File: src/rtl/aes_unload_pkg.sv
// Shared types and word-select helper for the AES text_out unloader.
package aes_unload_pkg;

  localparam int AES_BLK_W  = 128;
  localparam int AES_WORDS  = 4;
  localparam int AES_WORD_W = AES_BLK_W / AES_WORDS;

  typedef logic [AES_BLK_W-1:0]  aes_blk_t;
  typedef logic [AES_WORD_W-1:0] aes_word_t;

  typedef enum logic {UL_IDLE, UL_SEND} ul_state_e;

  // idx counts transfer order; msw_first decides which end of the block leaves first.
  function automatic aes_word_t word_sel(input aes_blk_t blk, input logic [1:0] idx,
                                         input bit msw_first);
    logic [1:0] pos;
    pos = msw_first ? 2'd3 - idx : idx;
    return blk[AES_WORD_W*pos +: AES_WORD_W];
  endfunction

endpackage

File: src/rtl/aes_blk_buf2.sv
// Two-entry 128-bit block FIFO; a push and pop on the same edge reuse the freed slot.
module aes_blk_buf2
  import aes_unload_pkg::*;
(
  input  logic     clk,
  input  logic     rst,
  input  logic     wr,
  input  aes_blk_t wdata,
  input  logic     rd_pop,
  output aes_blk_t rdata,
  output aes_blk_t rnext,
  output logic [1:0] occ,
  output logic     full,
  output logic     empty
);

  aes_blk_t mem [2];
  logic     wptr;
  logic     rptr;

  // NOTE: block storage is deliberately not reset; occupancy guards every read.
  always_ff @(posedge clk) begin
    if (wr) mem[wptr] <= wdata;
  end

  // NOTE: non-blocking assignments keep all state updates on the same edge order-independent.
  always_ff @(posedge clk or posedge rst) begin
    if (rst) begin
      wptr <= 1'b0;
      rptr <= 1'b0;
      occ  <= 2'd0;
    end else begin
      if (wr)     wptr <= ~wptr;
      if (rd_pop) rptr <= ~rptr;
      case ({wr, rd_pop})
        2'b10:   occ <= occ + 2'd1;
        2'b01:   occ <= occ - 2'd1;
        default: occ <= occ;
      endcase
    end
  end

  assign rdata = mem[rptr];
  assign rnext = mem[~rptr];
  assign full  = (occ == 2'd2);
  assign empty = (occ == 2'd0);

endmodule

File: src/rtl/aes_text_out_unloader.sv
// Buffers AES cipher results and streams each as four 32-bit words on a valid/ready port.
// Optional AES_UNLOAD_DROPCNT_EN adds a saturating dropped-block counter drop_cnt.
module aes_text_out_unloader
  import aes_unload_pkg::*;
#(
  parameter bit MSW_FIRST = 1'b1,
  parameter int DW        = 32
) (
  input  logic          clk,
  input  logic          rst,
  input  logic          done,
  input  logic [127:0]  text_out,
  output logic          m_valid,
  output logic [DW-1:0] m_data,
  output logic          m_last,
  input  logic          m_ready,
  output logic          overrun,
`ifdef AES_UNLOAD_DROPCNT_EN
  output logic [7:0]    drop_cnt,
`endif
  output logic          busy
);

  ul_state_e  state;
  logic [1:0] wcnt;
  aes_blk_t   rdata;
  aes_blk_t   rnext;
  aes_blk_t   nxt_blk;
  logic [1:0] occ;
  logic       full;
  logic       empty;
  logic       hs;
  logic       last_hs;
  logic       wr;
  logic       drop;
  logic       has_next;

  assign hs      = m_valid && m_ready;
  assign last_hs = hs && (wcnt == 2'd3);
  // A full buffer still accepts when the block in flight completes on this edge.
  assign wr      = done && (!full || last_hs);
  assign drop    = done && full && !last_hs;
  assign busy    = !empty;

  // After a final handshake the next block is either already queued or arriving right now.
  assign has_next = (occ == 2'd2) || wr;
  assign nxt_blk  = (occ == 2'd2) ? rnext : text_out;

  aes_blk_buf2 u_buf (
    .clk   (clk),
    .rst   (rst),
    .wr    (wr),
    .wdata (text_out),
    .rd_pop(last_hs),
    .rdata (rdata),
    .rnext (rnext),
    .occ   (occ),
    .full  (full),
    .empty (empty)
  );

  always_ff @(posedge clk or posedge rst) begin
    if (rst) begin
      state   <= UL_IDLE;
      wcnt    <= 2'd0;
      m_valid <= 1'b0;
      m_data  <= '0;
      m_last  <= 1'b0;
    end else begin
      case (state)
        UL_IDLE: begin
          if (!empty) begin
            state   <= UL_SEND;
            wcnt    <= 2'd0;
            m_valid <= 1'b1;
            m_data  <= word_sel(rdata, 2'd0, MSW_FIRST);
            m_last  <= 1'b0;
          end
        end
        UL_SEND: begin
          if (hs) begin
            if (wcnt != 2'd3) begin
              wcnt   <= wcnt + 2'd1;
              m_data <= word_sel(rdata, wcnt + 2'd1, MSW_FIRST);
              m_last <= (wcnt == 2'd2);
            end else if (has_next) begin
              wcnt   <= 2'd0;
              m_data <= word_sel(nxt_blk, 2'd0, MSW_FIRST);
              m_last <= 1'b0;
            end else begin
              state   <= UL_IDLE;
              wcnt    <= 2'd0;
              m_valid <= 1'b0;
              m_last  <= 1'b0;
            end
          end
        end
        default: state <= UL_IDLE;
      endcase
    end
  end

  always_ff @(posedge clk or posedge rst) begin
    if (rst) begin
      overrun  <= 1'b0;
`ifdef AES_UNLOAD_DROPCNT_EN
      drop_cnt <= 8'd0;
`endif
    end else if (drop) begin
      overrun  <= 1'b1;
`ifdef AES_UNLOAD_DROPCNT_EN
      if (drop_cnt != 8'hFF) drop_cnt <= drop_cnt + 8'd1;
`endif
    end
  end

endmodule

File: config.mk
export PLATFORM = ihp-sg13g2
export DESIGN_NAME = aes_text_out_unloader
export DESIGN_NICKNAME = d
export VERILOG_FILES = /design/src/rtl/aes_unload_pkg.sv /design/src/rtl/aes_blk_buf2.sv /design/src/rtl/aes_text_out_unloader.sv
export SDC_FILE = /design/constraint.sdc
export NUM_CORES = 1
export LEC_CHECK = 0
export BUFFER_PORTS_ARGS = -buffer_cell sg13g2_buf_2
export CORE_ASPECT_RATIO = 0.8
export CORE_MARGIN = 18
export CORE_UTILIZATION = 50
export CTS_CLUSTER_DIAMETER = 150
export CTS_CLUSTER_SIZE = 7
export DETAILED_ROUTE_END_ITERATION = 6
export PLACE_DENSITY = 0.72
export SETUP_SLACK_MARGIN = 0.1
export SLEW_MARGIN = 20
export SYNTH_ARGS = -nofsm -noshare
export SYNTH_HDL_FRONTEND = slang
export SYNTH_SLANG_ARGS = --single-unit
File: constraint.sdc
create_clock -name clk -period 3.27 [get_ports clk]
set_input_delay 0.1635 -clock clk [delete_from_list [all_inputs] [get_ports clk]]
set_output_delay 0.1635 -clock clk [all_outputs]
set_load 0.02 [all_outputs]
# --- Word-level counts from Yosys, hierarchy flattened ---
# Memories as Yosys holds them, arrays and structs flattened.
# Cells that the tools add are included.
word_totals:
  regBits: 42
  mem_bits_rw: 256
  out_inout_bits: 36
  n_memories: 1
op_classes:
  add_sub_neg: 4
  eq_ne: 11
  shift: 1
  muxes: 27
  bitwise: 3
  n_reduce_logical: 15
memory_table:
  columns: ["name", "depth", "word_bits", "read_ports", "rd_ports_with_merged_regs", "wr", "line", "rtl"]
  rows:
  - ["u_buf.mem", 2, 128, 2, 0, 1, "aes_blk_buf2.sv:17", "aes_blk_t mem [2];"]
op_table:
  columns: ["operator", "count"]
  rows:
  - ["$mux 128", 1]
  - ["$mux 32", 4]
  - ["$shiftx 128x8->32", 1]
  - ["$pmux 32 s2", 1]
  - ["$mux 1", 13]
  - ["$eq 2x2->1 const B", 4]
  - ["$ne 2x2->1 const B", 4]
  - ["$pmux 2 s2", 2]
  - ["$mux 2", 3]
  - ["$pmux 1 s2", 3]
  - ["$logic_and 1x1->1", 5]
  - ["$add 2x1->2 const B", 2]
  - ["$reduce_and 4->1", 1]
  - ["$logic_not 1->1", 3]
  - ["$ne 3x1->1 const B", 1]
  - ["$not 1->1", 3]
  - ["$reduce_and 3->1", 1]
  - ["$eq 2x1->1 const B", 1]
  - ["$logic_not 2->1", 1]
  - ["$logic_or 1x1->1", 2]
  - ["$ne 2x1->1 const B", 1]
  - ["$reduce_and 2->1", 1]
  - ["$reduce_bool 2->1", 1]
  - ["$sub 2x1->2 const B", 1]
  - ["$sub 2x2->2 const A", 1]

# --- Longest topological paths before layout ---
# Gate-level depths: netlist of run 1.
depth:
  depth_word: 9
  depth_mapped: 9
  mapped_depth_nobuf: 5

# --- Hierarchy ---
# A second synthesis of run 1 with hierarchy kept.
hier_totals:
  hier_cells: 1250
  area_unflattened_um2: 29863.1
by_module_without_submodules:
  columns: ["mod", "instances", "cells_each", "area_each_um2"]
  rows:
  - ["aes_blk_buf2", 1, 845, 23592.6]
  - ["aes_text_out_unloader", 1, 405, 6270.5]

# --- Least setup slack after synthesis of run 1 ---
# Ideal clock, no wire load.
synth_timing:
  path_type: "reg-to-reg"
  from: "register m_valid"
  to: "memory u_buf.mem[1][100] (netlist name)"
  t_arrival_ns: 1.139
  t_required_ns: 3.152
  slack_ns: 2.013
  path_stages_with_launch: 9
  synth_period_minus_slack_ns: 1.257
  path_cell_list: "dfrbpq_1 > nand4_1 > buf_4 > a21o_2 > or2_1 > buf_4 > buf_16 > buf_16 > mux2_1"
synth_between:
  elab_chain_len: 6
synth_lines:
  columns: ["item", "line", "rtl"]
  rows:
  - ["from (decl)", "aes_text_out_unloader.sv:13", "output logic m_valid,"]
  - ["from (signal assigned)", "aes_text_out_unloader.sv:66", "m_valid <= 1'b0;"]
  - ["from (signal assigned)", "aes_text_out_unloader.sv:75", "m_valid <= 1'b1;"]
  - ["from (signal assigned)", "aes_text_out_unloader.sv:93", "m_valid <= 1'b0;"]
  - ["$logic_and 1x1->1", "aes_text_out_unloader.sv:38", "assign hs = m_valid && m_ready;"]
  - ["$logic_and 1x1->1", "aes_text_out_unloader.sv:39", "assign last_hs = hs && (wcnt == 2'd3);"]
  - ["$logic_or 1x1->1", "aes_text_out_unloader.sv:41", "assign wr = done && (!full || last_hs);"]
  - ["$logic_and 1x1->1", "aes_text_out_unloader.sv:41", null]
  - ["$mux 1", "aes_blk_buf2.sv:23", "if (wr) mem[wptr] <= wdata;"]
  - ["$mux 1 (implied by the code)", "aes_blk_buf2.sv:23", null]
  - ["to (decl)", "aes_blk_buf2.sv:17", null]
# Every way passes these cells.

# --- Worst setup path in the final report of run 1 ---
layout_timing:
  from: "register wcnt[0]"
  to: "register m_data[4]"
layout_between:
  elab_chain_len: 7
layout_lines:
  columns: ["item", "line", "rtl"]
  rows:
  - ["from (decl)", "aes_text_out_unloader.sv:25", "logic [1:0] wcnt;"]
  - ["from (signal assigned)", "aes_text_out_unloader.sv:83", "wcnt <= wcnt + 2'd1;"]
  - ["branches (longest 7 deep; another with $add 2x1->2)", null, null]
  - ["to (signal assigned)", "aes_text_out_unloader.sv:76", "m_data <= word_sel(rdata, 2'd0, MSW_FIRST);"]
  - ["to (signal assigned)", "aes_text_out_unloader.sv:84", "m_data <= word_sel(rdata, wcnt + 2'd1, MSW_FIRST);"]
  - ["to (signal assigned)", "aes_text_out_unloader.sv:88", "m_data <= word_sel(nxt_blk, 2'd0, MSW_FIRST);"]
  - ["to (decl)", "aes_text_out_unloader.sv:14", "output logic [DW-1:0] m_data,"]
# Parallel ways; which one is timed is not known. The select of a mux whose other input is x is not followed.
# A chain may end at the register's enable or synchronous reset.

==> results.txt, run 1 <==
Status -> finished, final reports clean
Area growth syn-to-layout -> 19.5%
Setup TNS -> 0 ps
Clock root buffer -> buf_8
Critical path fanouts, max -> 8
Seq pwr share -> 49.7%
# hold bufs at CTS -> 0
Setup Buffers After CTS -> 0
Vias in the first global route -> 10600
Period utilization -> 64.8%
Synth Cell Area -> 26400 um2
Period minus WS final -> 2120 ps
Crit-path most repeated cell -> buf_1
Clock Power Share -> 21.0%
Pint -> 0.0125 W
Worst setup SP type -> flip-flop
Avg WL per Cell -> 31.4 um
CP Cell Sequence -> buf_1, buf_1, buf_1, buf_1, buf_1, mux2_1, a22oi_1, and3_1, o21ai_1
CTS resizes -> 0
Vias -> 9558
CP Class -> flip-flop to flip-flop
Die X -> 293 um
I/O Buffers -> 167
Tapcells -> 0
Starting DRT DRC Count -> 483
Number of synthesized register bits -> 298
DR WL Metal3 -> 26.3 mm
DP Area -> 29100 um2
Hpwl dp -> 40.5 mm
P_leak -> 1530 nW
Slowest CP cell -> buf_1
CP endpoint kind -> flip-flop
Worst slew margin -> 79.8%
Final number of setup-violating endpoints -> 0
Die Area -> 70600 um2
Total power -> 0.0165 W
Initial Util -> 50.4%
Initial antenna violation count -> 0
Worst Skew -> 10.3 ps
Psw -> 0.00403 W
Flop2flop setup slack -> 1150 ps
I/O pins -> 168
Max VDD drop -> 6.49 mV
Max-fanout violation count -> 0
Combinational power share -> 29.3%
Worst path required time -> 3470 ps
First-pass GRT wire length -> 77.0 mm
Largest net degree at the start of global routing -> 9
Hold Vio Cnt, Final -> 0
Reg clk slew, reported paths -> 20 ps
Hold crit path type -> primary input to flip-flop
Top delay family on crit path -> buffers and inverters
Mapped Cells -> 1117
Synth Area per Inst -> 23.6 um2
Pre-Repair DR Iteration Count -> 4
Row count -> 54
Max stage delay on crit path -> 260 ps
RSZ-0062 raised after global routing -> no
Number of H-tree levels -> 3
Crit path buf inv count -> 5
Yosys warnings -> 1
Antenna cells -> 0
Num CTS Buffers -> 52
Final Util -> 60.2%
Final Non-Filler Cells -> 1628
Arrival time worst endpoint -> 2310 ps
Routed WL -> 51.2 mm
Power per cell area -> 524 nW/um2
Via/cell ratio -> 5.87
Total GRT Usage -> 9.41%
GPL Wtd Cong -> 0.493
Routed length on Metal4 -> 973 um
Placed insts -> 1570
Clock sinks -> 298
Grt total ovfl -> 0
Number of routed nets with antenna violations -> 0
# DRC -> 0
Metal2 wire length -> 23.9 mm
Nets -> 1756
TritonCTS clock tree -> done
Clk buf depth -> 3
Die H -> 241 um
Switching share of power -> 24.4%
Final Cell Area -> 31500 um2
Worst-Margin Slew -> 505 ps
Core area -> 52300 um2
Share of layout cells above drive strength 1 -> 14.1%
Max-slew violation count -> 0
Fmax -> 472 MHz
Max Cap Viol -> 0
Unique masters post-synth -> 28
Top_reg_cell synth -> dfrbpq_1
Skew-Pair Late Insertion Delay -> 320 ps
Post-synthesis sequential area ratio -> 55.4%
-- final timing paths --
kind / depth (start not counted) / from / endpoint
min in group asynchronous: 2 / rst / state
worst min register to register: 2 / m_data[7] / m_data[7]
worst max register to register: 9 / wcnt[0] / m_data[4]
worst max-delay path: 9 / wcnt[0] / m_data[4]
worst min-delay path: 2 / text_out[28] / u_buf.mem[0][28]
max in group asynchronous: 4 / rst / m_data[2]
-- cells in the mapped netlist (all sizes together), types with 3 or more instances --
cell    count  area share [%]
mux2      382              26
dfrbpq    298              55
o21ai      90             3.1
buf        89             5.8
a21oi      58             2.0
a22oi      55             2.3
nand2      47             1.3
nor2b      27            0.94
and3       21             1.0
a221oi     12            0.66
inv         8            0.17
nor2        8            0.25
nor3        4            0.14
or2         4            0.14
nand3       3            0.10
xnor2       3            0.17
-- through the flow --
stage / hold slack (ps) / worst slack (ps)
3_3_place_gp: 271 / 1290
3_5_place_dp: 280 / 1170
4_1_cts: 13.8 / 1160
2_1_floorplan: 281 / 2010
5_1_grt: 7.42 / 988
6_report: 39.5 / 1150
-- registers in the layout (all words and copies together) (netlist names) --
register	count
u_buf.rptr	1
wcnt	2
overrun	1
m_valid	1
state	1
u_buf.wptr	1
u_buf.occ	2
m_data	32
u_buf.mem	256
m_last	1
-- cell usage in the layout, fill, tap and decap left out, drive strengths merged, types with 3 or more instances in the layout --
cell type  synthesis  final
a21oi             58     58
a221oi            12     12
a22oi             55     55
and3              21     21
buf               89    345
dfrbpq           298    298
inv                8      8
mux2             382    382
nand2             47     47
nand3              3      3
nor2               8      8
nor2b             27     27
nor3               4      4
o21ai             90     90
or2                4      4
tiehi              1    256
xnor2              3      3
-- cell families (layout without fill, tap and decap cells) --
family / count (synthesis) / in the layout / synth area share, %
flip-flops: 298 / 298 / 55.4
AO/OA/AOI/OAI: 217 / 217 / 8.12
multiplexers: 382 / 382 / 26.3
AND/OR/NAND/NOR: 119 / 119 / 4.06
XOR/XNOR: 3 / 3 / 0.165
buffers and inverters: 97 / 353 / 5.93
other: 1 / 256 / 0.0275
-- routing by layer --
| layer | vias to the layer above | track usage [%] | part of all wire (%) |
|---|---|---|---|
| Metal5 | - | 0 | 0 |
| Metal4 | 0 | 0.0366 | 1.9 |
| Metal3 | 139 | 17.7 | 51 |
| Metal2 | 4343 | 20.1 | 47 |
| Metal1 | 5076 | - | - |
-- cell type report --
cell class | instances | area (um2)
Multi-Input combinational cell | 721 | 10200
Clock buffer | 58 | 2410
Tie cell | 256 | 1860
Timing Repair Buffer | 287 | 2390
Inverter | 8 | 43.5
Fill cell | 2594 | 20800
Sequential cell | 298 | 14600
-- power by group through the flow --
stage               sequential, W  combinational [W]  clock [W]
CTS                       0.00822            0.00486    0.00349
finish                    0.00820            0.00483    0.00347
global route              0.00837            0.00528    0.00362
floorplan                 0.00804            0.00402          0
global placement          0.00821            0.00475          0
detailed placement        0.00826            0.00482          0
(Power assumes the default switching activity.)
==> run 2, diff against run 1 <==
Clock period 3.27 ns to 2.1 ns, I/O delays scaled along.
==> run 2 against run 1 <==
  * Combinational power is 61% higher
  * Cell count is 8.7% higher
  * Clock skew is 3.4 ps lower
  * First-iteration DRC count is 9.9% lower
  * Global-route usage is 0.21 points higher
  * Clock power is 55% higher
  * Critical path depth is 1 lower
  * Register-to-register slack worse by 790 ps
  * Cell area is 7.1% higher
  * Sequential share of layout area is 3.1 points lower
  * Core utilization is 4.3 points higher
  * Sequential power is 56% higher
  * Highest routed layer is now Metal5
==> results.txt, run 2 (synthesis results as in run 1) <==
Status -> finished, final reports clean
Combinational power share -> 29.9% (+0.6 points)
Vias in the first global route -> 11000 (+4.5%)
Row count -> 54 (unchanged)
Hold crit path type -> primary input to flip-flop
Max-fanout violation count -> 0 (unchanged)
Num CTS Buffers -> 52 (unchanged)
Final number of setup-violating endpoints -> 0 (unchanged)
Setup Buffers After CTS -> 0 (unchanged)
Number of routed nets with antenna violations -> 0 (unchanged)
Pint -> 0.0196 W (+57%)
Hpwl dp -> 41.3 mm (+1.9%)
Period minus WS final -> 1740 ps (-379 ps)
DP Area -> 29200 um2 (+0.49%)
Clock sinks -> 298 (unchanged)
Initial antenna violation count -> 0 (unchanged)
Fillers -> 2430 (-6.3%)
Reg clk slew, reported paths -> 30 ps (about the same)
Power per cell area -> 770 nW/um2 (+47%)
Worst slew margin -> 81.2% (+1.4 points)
CP Class -> flip-flop to flip-flop
Starting DRT DRC Count -> 435 (-9.9%)
GPL Wtd Cong -> 0.499 (+1.2%)
Worst setup SP type -> flip-flop
Vias -> 9999 (+4.6%)
Critical path fanouts, max -> 8 (unchanged)
Largest net degree at the start of global routing -> 9 (unchanged)
Seq pwr share -> 49.3% (-0.4 points)
Clk buf depth -> 3 (unchanged)
Switching share of power -> 24.5% (+0.071 points)
Worst Skew -> 6.84 ps (-3.43 ps)
Number of H-tree levels -> 3 (unchanged)
Worst-Margin Slew -> 470 ps (-35.0 ps)
GR Layer Usage Metal2 -> 20.9% (+0.84 points)
Period utilization -> 82.9% (+18 points)
Total GRT Usage -> 9.62% (+0.21 points)
TritonCTS clock tree -> done
CP endpoint kind -> flip-flop
Max FFs per register -> 256 (unchanged)
Die Area -> 70600 um2 (unchanged)
Share of layout cells above drive strength 1 -> 13.7% (-0.40 points)
Metal3 global-route usage -> 17.6% (about the same)
# DRC -> 0 (unchanged)
Worst path required time -> 2300 ps (-1170 ps)
Core area -> 52300 um2 (unchanged)
Largest registers -> u_buf.mem: 256 flops, m_data: 32 flops
Grt total ovfl -> 0 (unchanged)
First-pass GRT wire length -> 79.0 mm (+2.7%)
I/O Buffers -> 167 (unchanged)
Via/cell ratio -> 5.65 (-3.8%)
I/O pins -> 168 (unchanged)
Initial Util -> 50.4% (unchanged)
Pre-Repair DR Iteration Count -> 4 (unchanged)
Final Cell Area -> 33700 um2 (+7.1%)
Tapcells -> 0 (unchanged)
Fmax -> 575 MHz (+22%)
Clock Power Share -> 20.8% (-0.2 points)
Largest Register -> u_buf.mem
GR peak layer -> Metal2
P_leak -> 1440 nW (-5.7%)
Max VDD drop -> 15.9 mV (+140%)
Avg WL per Cell -> 29.6 um (-5.7%)
Hold Vio Cnt, Final -> 0 (unchanged)
RSZ-0062 raised after global routing -> no
Nets -> 1898 (+8.1%)
Clock root buffer -> buf_8
Die X -> 293 um (unchanged)
Max Cap Viol -> 0 (unchanged)
Commonest non-fill, non-tap cell in the layout -> mux2_1
Final Util -> 64.5% (+4.3 points)
Routed WL -> 52.5 mm (+2.5%)
Area growth syn-to-layout -> 27.9%
Die H -> 241 um (unchanged)
Commonest non-fill, non-tap cells in the layout -> mux2_1 (382), dfrbpq_1 (298), tiehi (256)
Max-slew violation count -> 0 (unchanged)
Global Route Metal4 Usage -> 0.171% (+0.13 points)
CTS resizes -> 0 (unchanged)
Antenna cells -> 0 (unchanged)
Arrival time worst endpoint -> 1940 ps (-370 ps)
# hold bufs at CTS -> 128 (+128)
Skew-Pair Late Insertion Delay -> 320 ps (about the same)
Psw -> 0.00636 W (+58%)
Setup TNS -> 0 ps (unchanged)
run 2: changes by cell type in the layout (fill, tap and decap cells not counted), sizes merged:
cell / previous run / this run
dlygate4sd3: 0 / 128
buf: 345 / 359
run 2: final timing paths:
check | startpoint | to | slack [ps] | cells after the start
setup / recovery | wcnt[0] | m_data[21] | 360 | 8
hold / removal | done | u_buf.occ[1] | 70 | 4
setup reg to reg | wcnt[0] | m_data[21] | 360 | 8
hold reg to reg | m_data[27] | m_data[27] | 280 | 2
max in group asynchronous | rst | m_data[0] | 1370 | 4
min in group asynchronous | rst | state | 180 | 2
run 2: cell type report:
| class | count | area, um2 | share of cell area, % |
|---|---|---|---|
| inverter | 8 | 43.5 | 0.129 |
| clock buffer | 58 | 2410 | 7.16 |
| tie | 256 | 1860 | 5.51 |
| sequential | 298 | 14600 | 43.3 |
| multi-input combinational | 721 | 10200 | 30.2 |
| timing repair buffer | 429 | 4620 | 13.7 |
run 2: critical path, cell delays in order, from the launching register on:
cell and delay (ps):
dfrbpq_1 190, buf_1 180, buf_1 200, buf_1 230, buf_1 260, mux2_1 220
a22oi_1 140, and3_1 150, o21ai_1 60
run 2: power groups by stage:
stage	sequential (W)	combinational (W)	clock (W)
after floorplan	0.0125	0.00626	0
after global placement	0.0128	0.00746	0
after detailed placement	0.0129	0.00759	0
after CTS	0.0128	0.00779	0.00543
after global routing	0.0130	0.00846	0.00563
final	0.0128	0.00778	0.00539
run 2: layer usage:
| layer | vias to the layer above | part of all wire [%] | wire length [um] |
|---|---|---|---|
| Metal2 | 4471 | 48 | 25000 |
| Metal4 | 2 | 2.1 | 1100 |
| Metal3 | 164 | 50 | 26300 |
| Metal5 | - | 0.023 | 12 |
| Metal1 | 5362 | - | - |
run 2: through the flow:
step / power, W / worst slack (ps) / cells / hold slack, ps
after CTS: 0.0260 / 385 / 1770 / 32.3
final: 0.0260 / 360 / 1770 / 65.3
after detailed placement: 0.0205 / 399 / 1584 / 278
after floorplan: 0.0188 / 843 / 1372 / 234
after global routing: 0.0271 / 252 / 1770 / 40.4
after global placement: 0.0203 / 429 / 1584 / 274
==> run 3, diff against run 2 <==
Settings changed: ABC_AREA set to 1, PLACE_DENSITY 0.72 to 0.7.
Clock period 2.1 ns to 1.8 ns, I/O delays scaled along.
==> run 3 against run 2 <==
  * Cell area rose by 15%
  * Highest routed layer is now Metal4
  * First-iteration DRC count grew 83%
  * Critical path type unchanged
  * Non-clock buffer count up 115
  * Largest power group unchanged
==> results.txt, run 3 <==
Status -> finished, final reports clean
Vias in the first global route -> 16400 (+48%)
GPL Wtd Cong -> 0.513 (+2.7%)
Switching share of power -> 30.7% (+6.2 points)
Top cell type's share of synthesized area -> 46.3% (-9.1 points)
CP endpoint kind -> flip-flop
Row count -> 59 (+9.3%)
Max FFs per register -> 256 (unchanged)
Core area -> 62500 um2 (+19%)
Max VDD drop -> 32.9 mV (+110%)
Via/cell ratio -> 5.40 (-4.4%)
Proportion of synthesized area in mux cells -> 0% (-26 points)
Main combinational cell family by area after synthesis -> simple AND/OR/NAND/NOR gates
Period minus WS final -> 1580 ps (-156 ps)
Routed WL -> 71.3 mm (+36%)
Largest net degree at the start of global routing -> 9 (unchanged)
DP Area -> 34200 um2 (+17%)
Top cells by area, synth -> dfrbpq_1 (46%), nand2_1 (24%), nand3_1 (11%), buf_16 (3.3%), buf_8 (2.6%)
Commonest non-fill, non-tap cell in the layout -> nand2_1
Share of layout cells above drive strength 1 -> 10.2% (-3.6 points)
Cell with the most instances after synthesis -> nand2_1
Yosys warnings -> 1 (unchanged)
Synth Area per Inst -> 13.8 um2 (-41%)
Flop2flop setup slack -> 220 ps (-140 ps)
Fmax -> 631 MHz (+9.9%)
Vias -> 16100 (+61%)
Tapcells -> 0 (unchanged)
Clock root buffer -> buf_16
Number of routed nets with antenna violations -> 0 (unchanged)
I/O Buffers -> 167 (unchanged)
Worst Skew -> 5.63 ps (-1.22 ps)
Grt total ovfl -> 0 (unchanged)
Die Area -> 82600 um2 (+17%)
Commonest non-fill, non-tap cells in the layout -> nand2_1 (1040), nand3_1 (389), dfrbpq_1 (298)
Number of H-tree levels -> 3 (unchanged)
P_leak -> 1730 nW (+20%)
Max-slew violation count -> 0 (unchanged)
# DRC -> 0 (unchanged)
Unique masters post-synth -> 24 (-14%)
Simple-Gate Fraction of Synth Area -> 40.8% (+37 points)
Placed insts -> 2800 (+77%)
Number of synthesized register bits -> 298 (unchanged)
Pre-Repair DR Iteration Count -> 5 (+1)
Hpwl dp -> 56.0 mm (+36%)
Largest Register -> u_buf.mem
Starting DRT DRC Count -> 796 (+83%)
Post-synthesis sequential area ratio -> 46.3% (-9.1 points)
Worst setup SP type -> flip-flop
Antenna cells -> 0 (unchanged)
Mapped Cells -> 2285 (+100%)
Hold Vio Cnt, Final -> 0 (unchanged)
Area growth syn-to-layout -> 22.6%
Psw -> 0.00957 W (+50%)
Critical path fanouts, max -> 8 (unchanged)
Reg clk slew, reported paths -> 20 ps (about the same)
I/O pins -> 168 (unchanged)
Clk buf depth -> 3 (unchanged)
Setup TNS -> 0 ps (unchanged)
Initial Util -> 50.5% (+0.11 points)
First-pass GRT wire length -> 110 mm (+39%)
Area share of xor/xnor cells in the synthesized design -> 0.230% (+0.065 points)
Hold crit path type -> primary input to flip-flop
Yosys top cell by area -> dfrbpq_1
Max-fanout violation count -> 0 (unchanged)
Worst path required time -> 1950 ps (-350 ps)
Most frequent cells after synthesis -> nand2_1 (1040), nand3_1 (389), dfrbpq_1 (298)
Nets -> 3101 (+63%)
Clock sinks -> 298 (unchanged)
Top_reg_cell synth -> dfrbpq_1
Power per cell area -> 806 nW/um2 (+4.7%)
Max Cap Viol -> 0 (unchanged)
TritonCTS clock tree -> done
Period utilization -> 88.0% (+5.1 points)
Avg WL per Cell -> 24.0 um (-19%)
WHS -> 29.3 ps (-36.0 ps)
Combinational power share -> 31.6% (+1.7 points)
Final Cell Area -> 38700 um2 (+15%)
Die H -> 261 um (+8.0%)
Skew-Pair Late Insertion Delay -> 270 ps (-50 ps)
Largest registers -> u_buf.mem: 256 flops, m_data: 32 flops
Initial antenna violation count -> 0 (unchanged)
Final number of setup-violating endpoints -> 0 (unchanged)
Num CTS Buffers -> 52 (unchanged)
Arrival time worst endpoint -> 1730 ps (-210 ps)
RSZ-0062 raised after global routing -> no
Pint -> 0.0216 W (+10%)
Seq pwr share -> 46.6% (-2.7 points)
Synth Cell Area -> 31600 um2 (+20%)
Final Non-Filler Cells -> 2973 (+68%)
Worst slew margin -> 87.2% (+6.0 points)
Final Util -> 61.9% (-2.6 points)
Die X -> 317 um (+8.3%)
Total GRT Usage -> 11.1% (+1.5 points)
Complex-gate fraction of the synthesized area -> 1.15% (-7.0 points)
CTS resizes -> 0 (unchanged)
CP Class -> flip-flop to flip-flop
Clock Power Share -> 21.8% (+1.0 points)
Worst-Margin Slew -> 321 ps (-149 ps)
-- run 3: cell count changes after synthesis, sizes merged, moves of 27 or more --
cell    delta
buf       +80
nor3      +30
o21ai     -88
nand2b    +64
nand3    +386
a22oi     -55
nor2      +33
nand2   +1020
inv      +137
nor2b     -27
mux2     -382
and2      +30
-- run 3: worst max-delay path: stages (launching register included) --
cell and delay, ps:
dfrbpq_1 220, nand2_2 120, nor3_2 160, inv_2 70
a21oi_2 200, nand2_2 110, buf_1 130, buf_1 190
buf_1 160, nand2_1 50, nand2_1 50
-- run 3: kinds of logic after synthesis --
family                 Yosys count
other                            1
XOR/XNOR                         5
buffers and inverters          314
AO/OA/AOI/OAI                   39
flip-flops                     298
AND/OR/NAND/NOR               1628
-- run 3: per-layer routing --
layer   wire (um)  part of all wire, %  track usage (%)
Metal5          0                    0                0
Metal3      32600                   46             18.6
Metal2      35900                   50             26.5
Metal4       2710                  3.8            0.321
-- run 3: metrics by stage --
| step | setup WS (ps) | total power, W |
|---|---|---|
| CTS | 183 | 0.0312 |
| detailed placement | 193 | 0.0242 |
| global placement | 295 | 0.0239 |
| floorplan | 653 | 0.0217 |
| global route | 104 | 0.0330 |
| finish | 216 | 0.0312 |
-- run 3: final timing paths --
path,from,endpoint,cells past startpoint
min in group asynchronous,rst,m_data[15],2
worst max-delay path,wcnt[0],u_buf.mem[1][57],10
worst max register to register,wcnt[0],u_buf.mem[1][57],10
worst min register to register,u_buf.mem[1][78],u_buf.mem[1][78],2
max in group asynchronous,rst,m_data[4],4
worst min-delay path,text_out[15],u_buf.mem[1][15],3
-- run 3: what timing repair did --
action,in CTS,in global routing
hold endpoints to repair,211,0
setup buffers,0,2
endpoints found under the setup margin,0,31
hold buffers,113,0
-- run 3: cell type report --
type / count / area, um2
clock buffer: 58 / 2610
inverter: 145 / 793
timing repair buffer: 544 / 5530
sequential: 298 / 14600
fill: 3381 / 23800
tie: 256 / 1860
multi-input combinational: 1672 / 13300
-- run 3: power by group through the flow --
| stage | clock network [W] | registers, W | logic [W] |
|---|---|---|---|
| floorplan | 0 | 0.0142 | 0.00750 |
| global route | 0.00709 | 0.0148 | 0.0111 |
| CTS | 0.00683 | 0.0145 | 0.00982 |
| finish | 0.00681 | 0.0145 | 0.00987 |
| global placement | 0 | 0.0145 | 0.00935 |
| detailed placement | 0 | 0.0146 | 0.00959 |
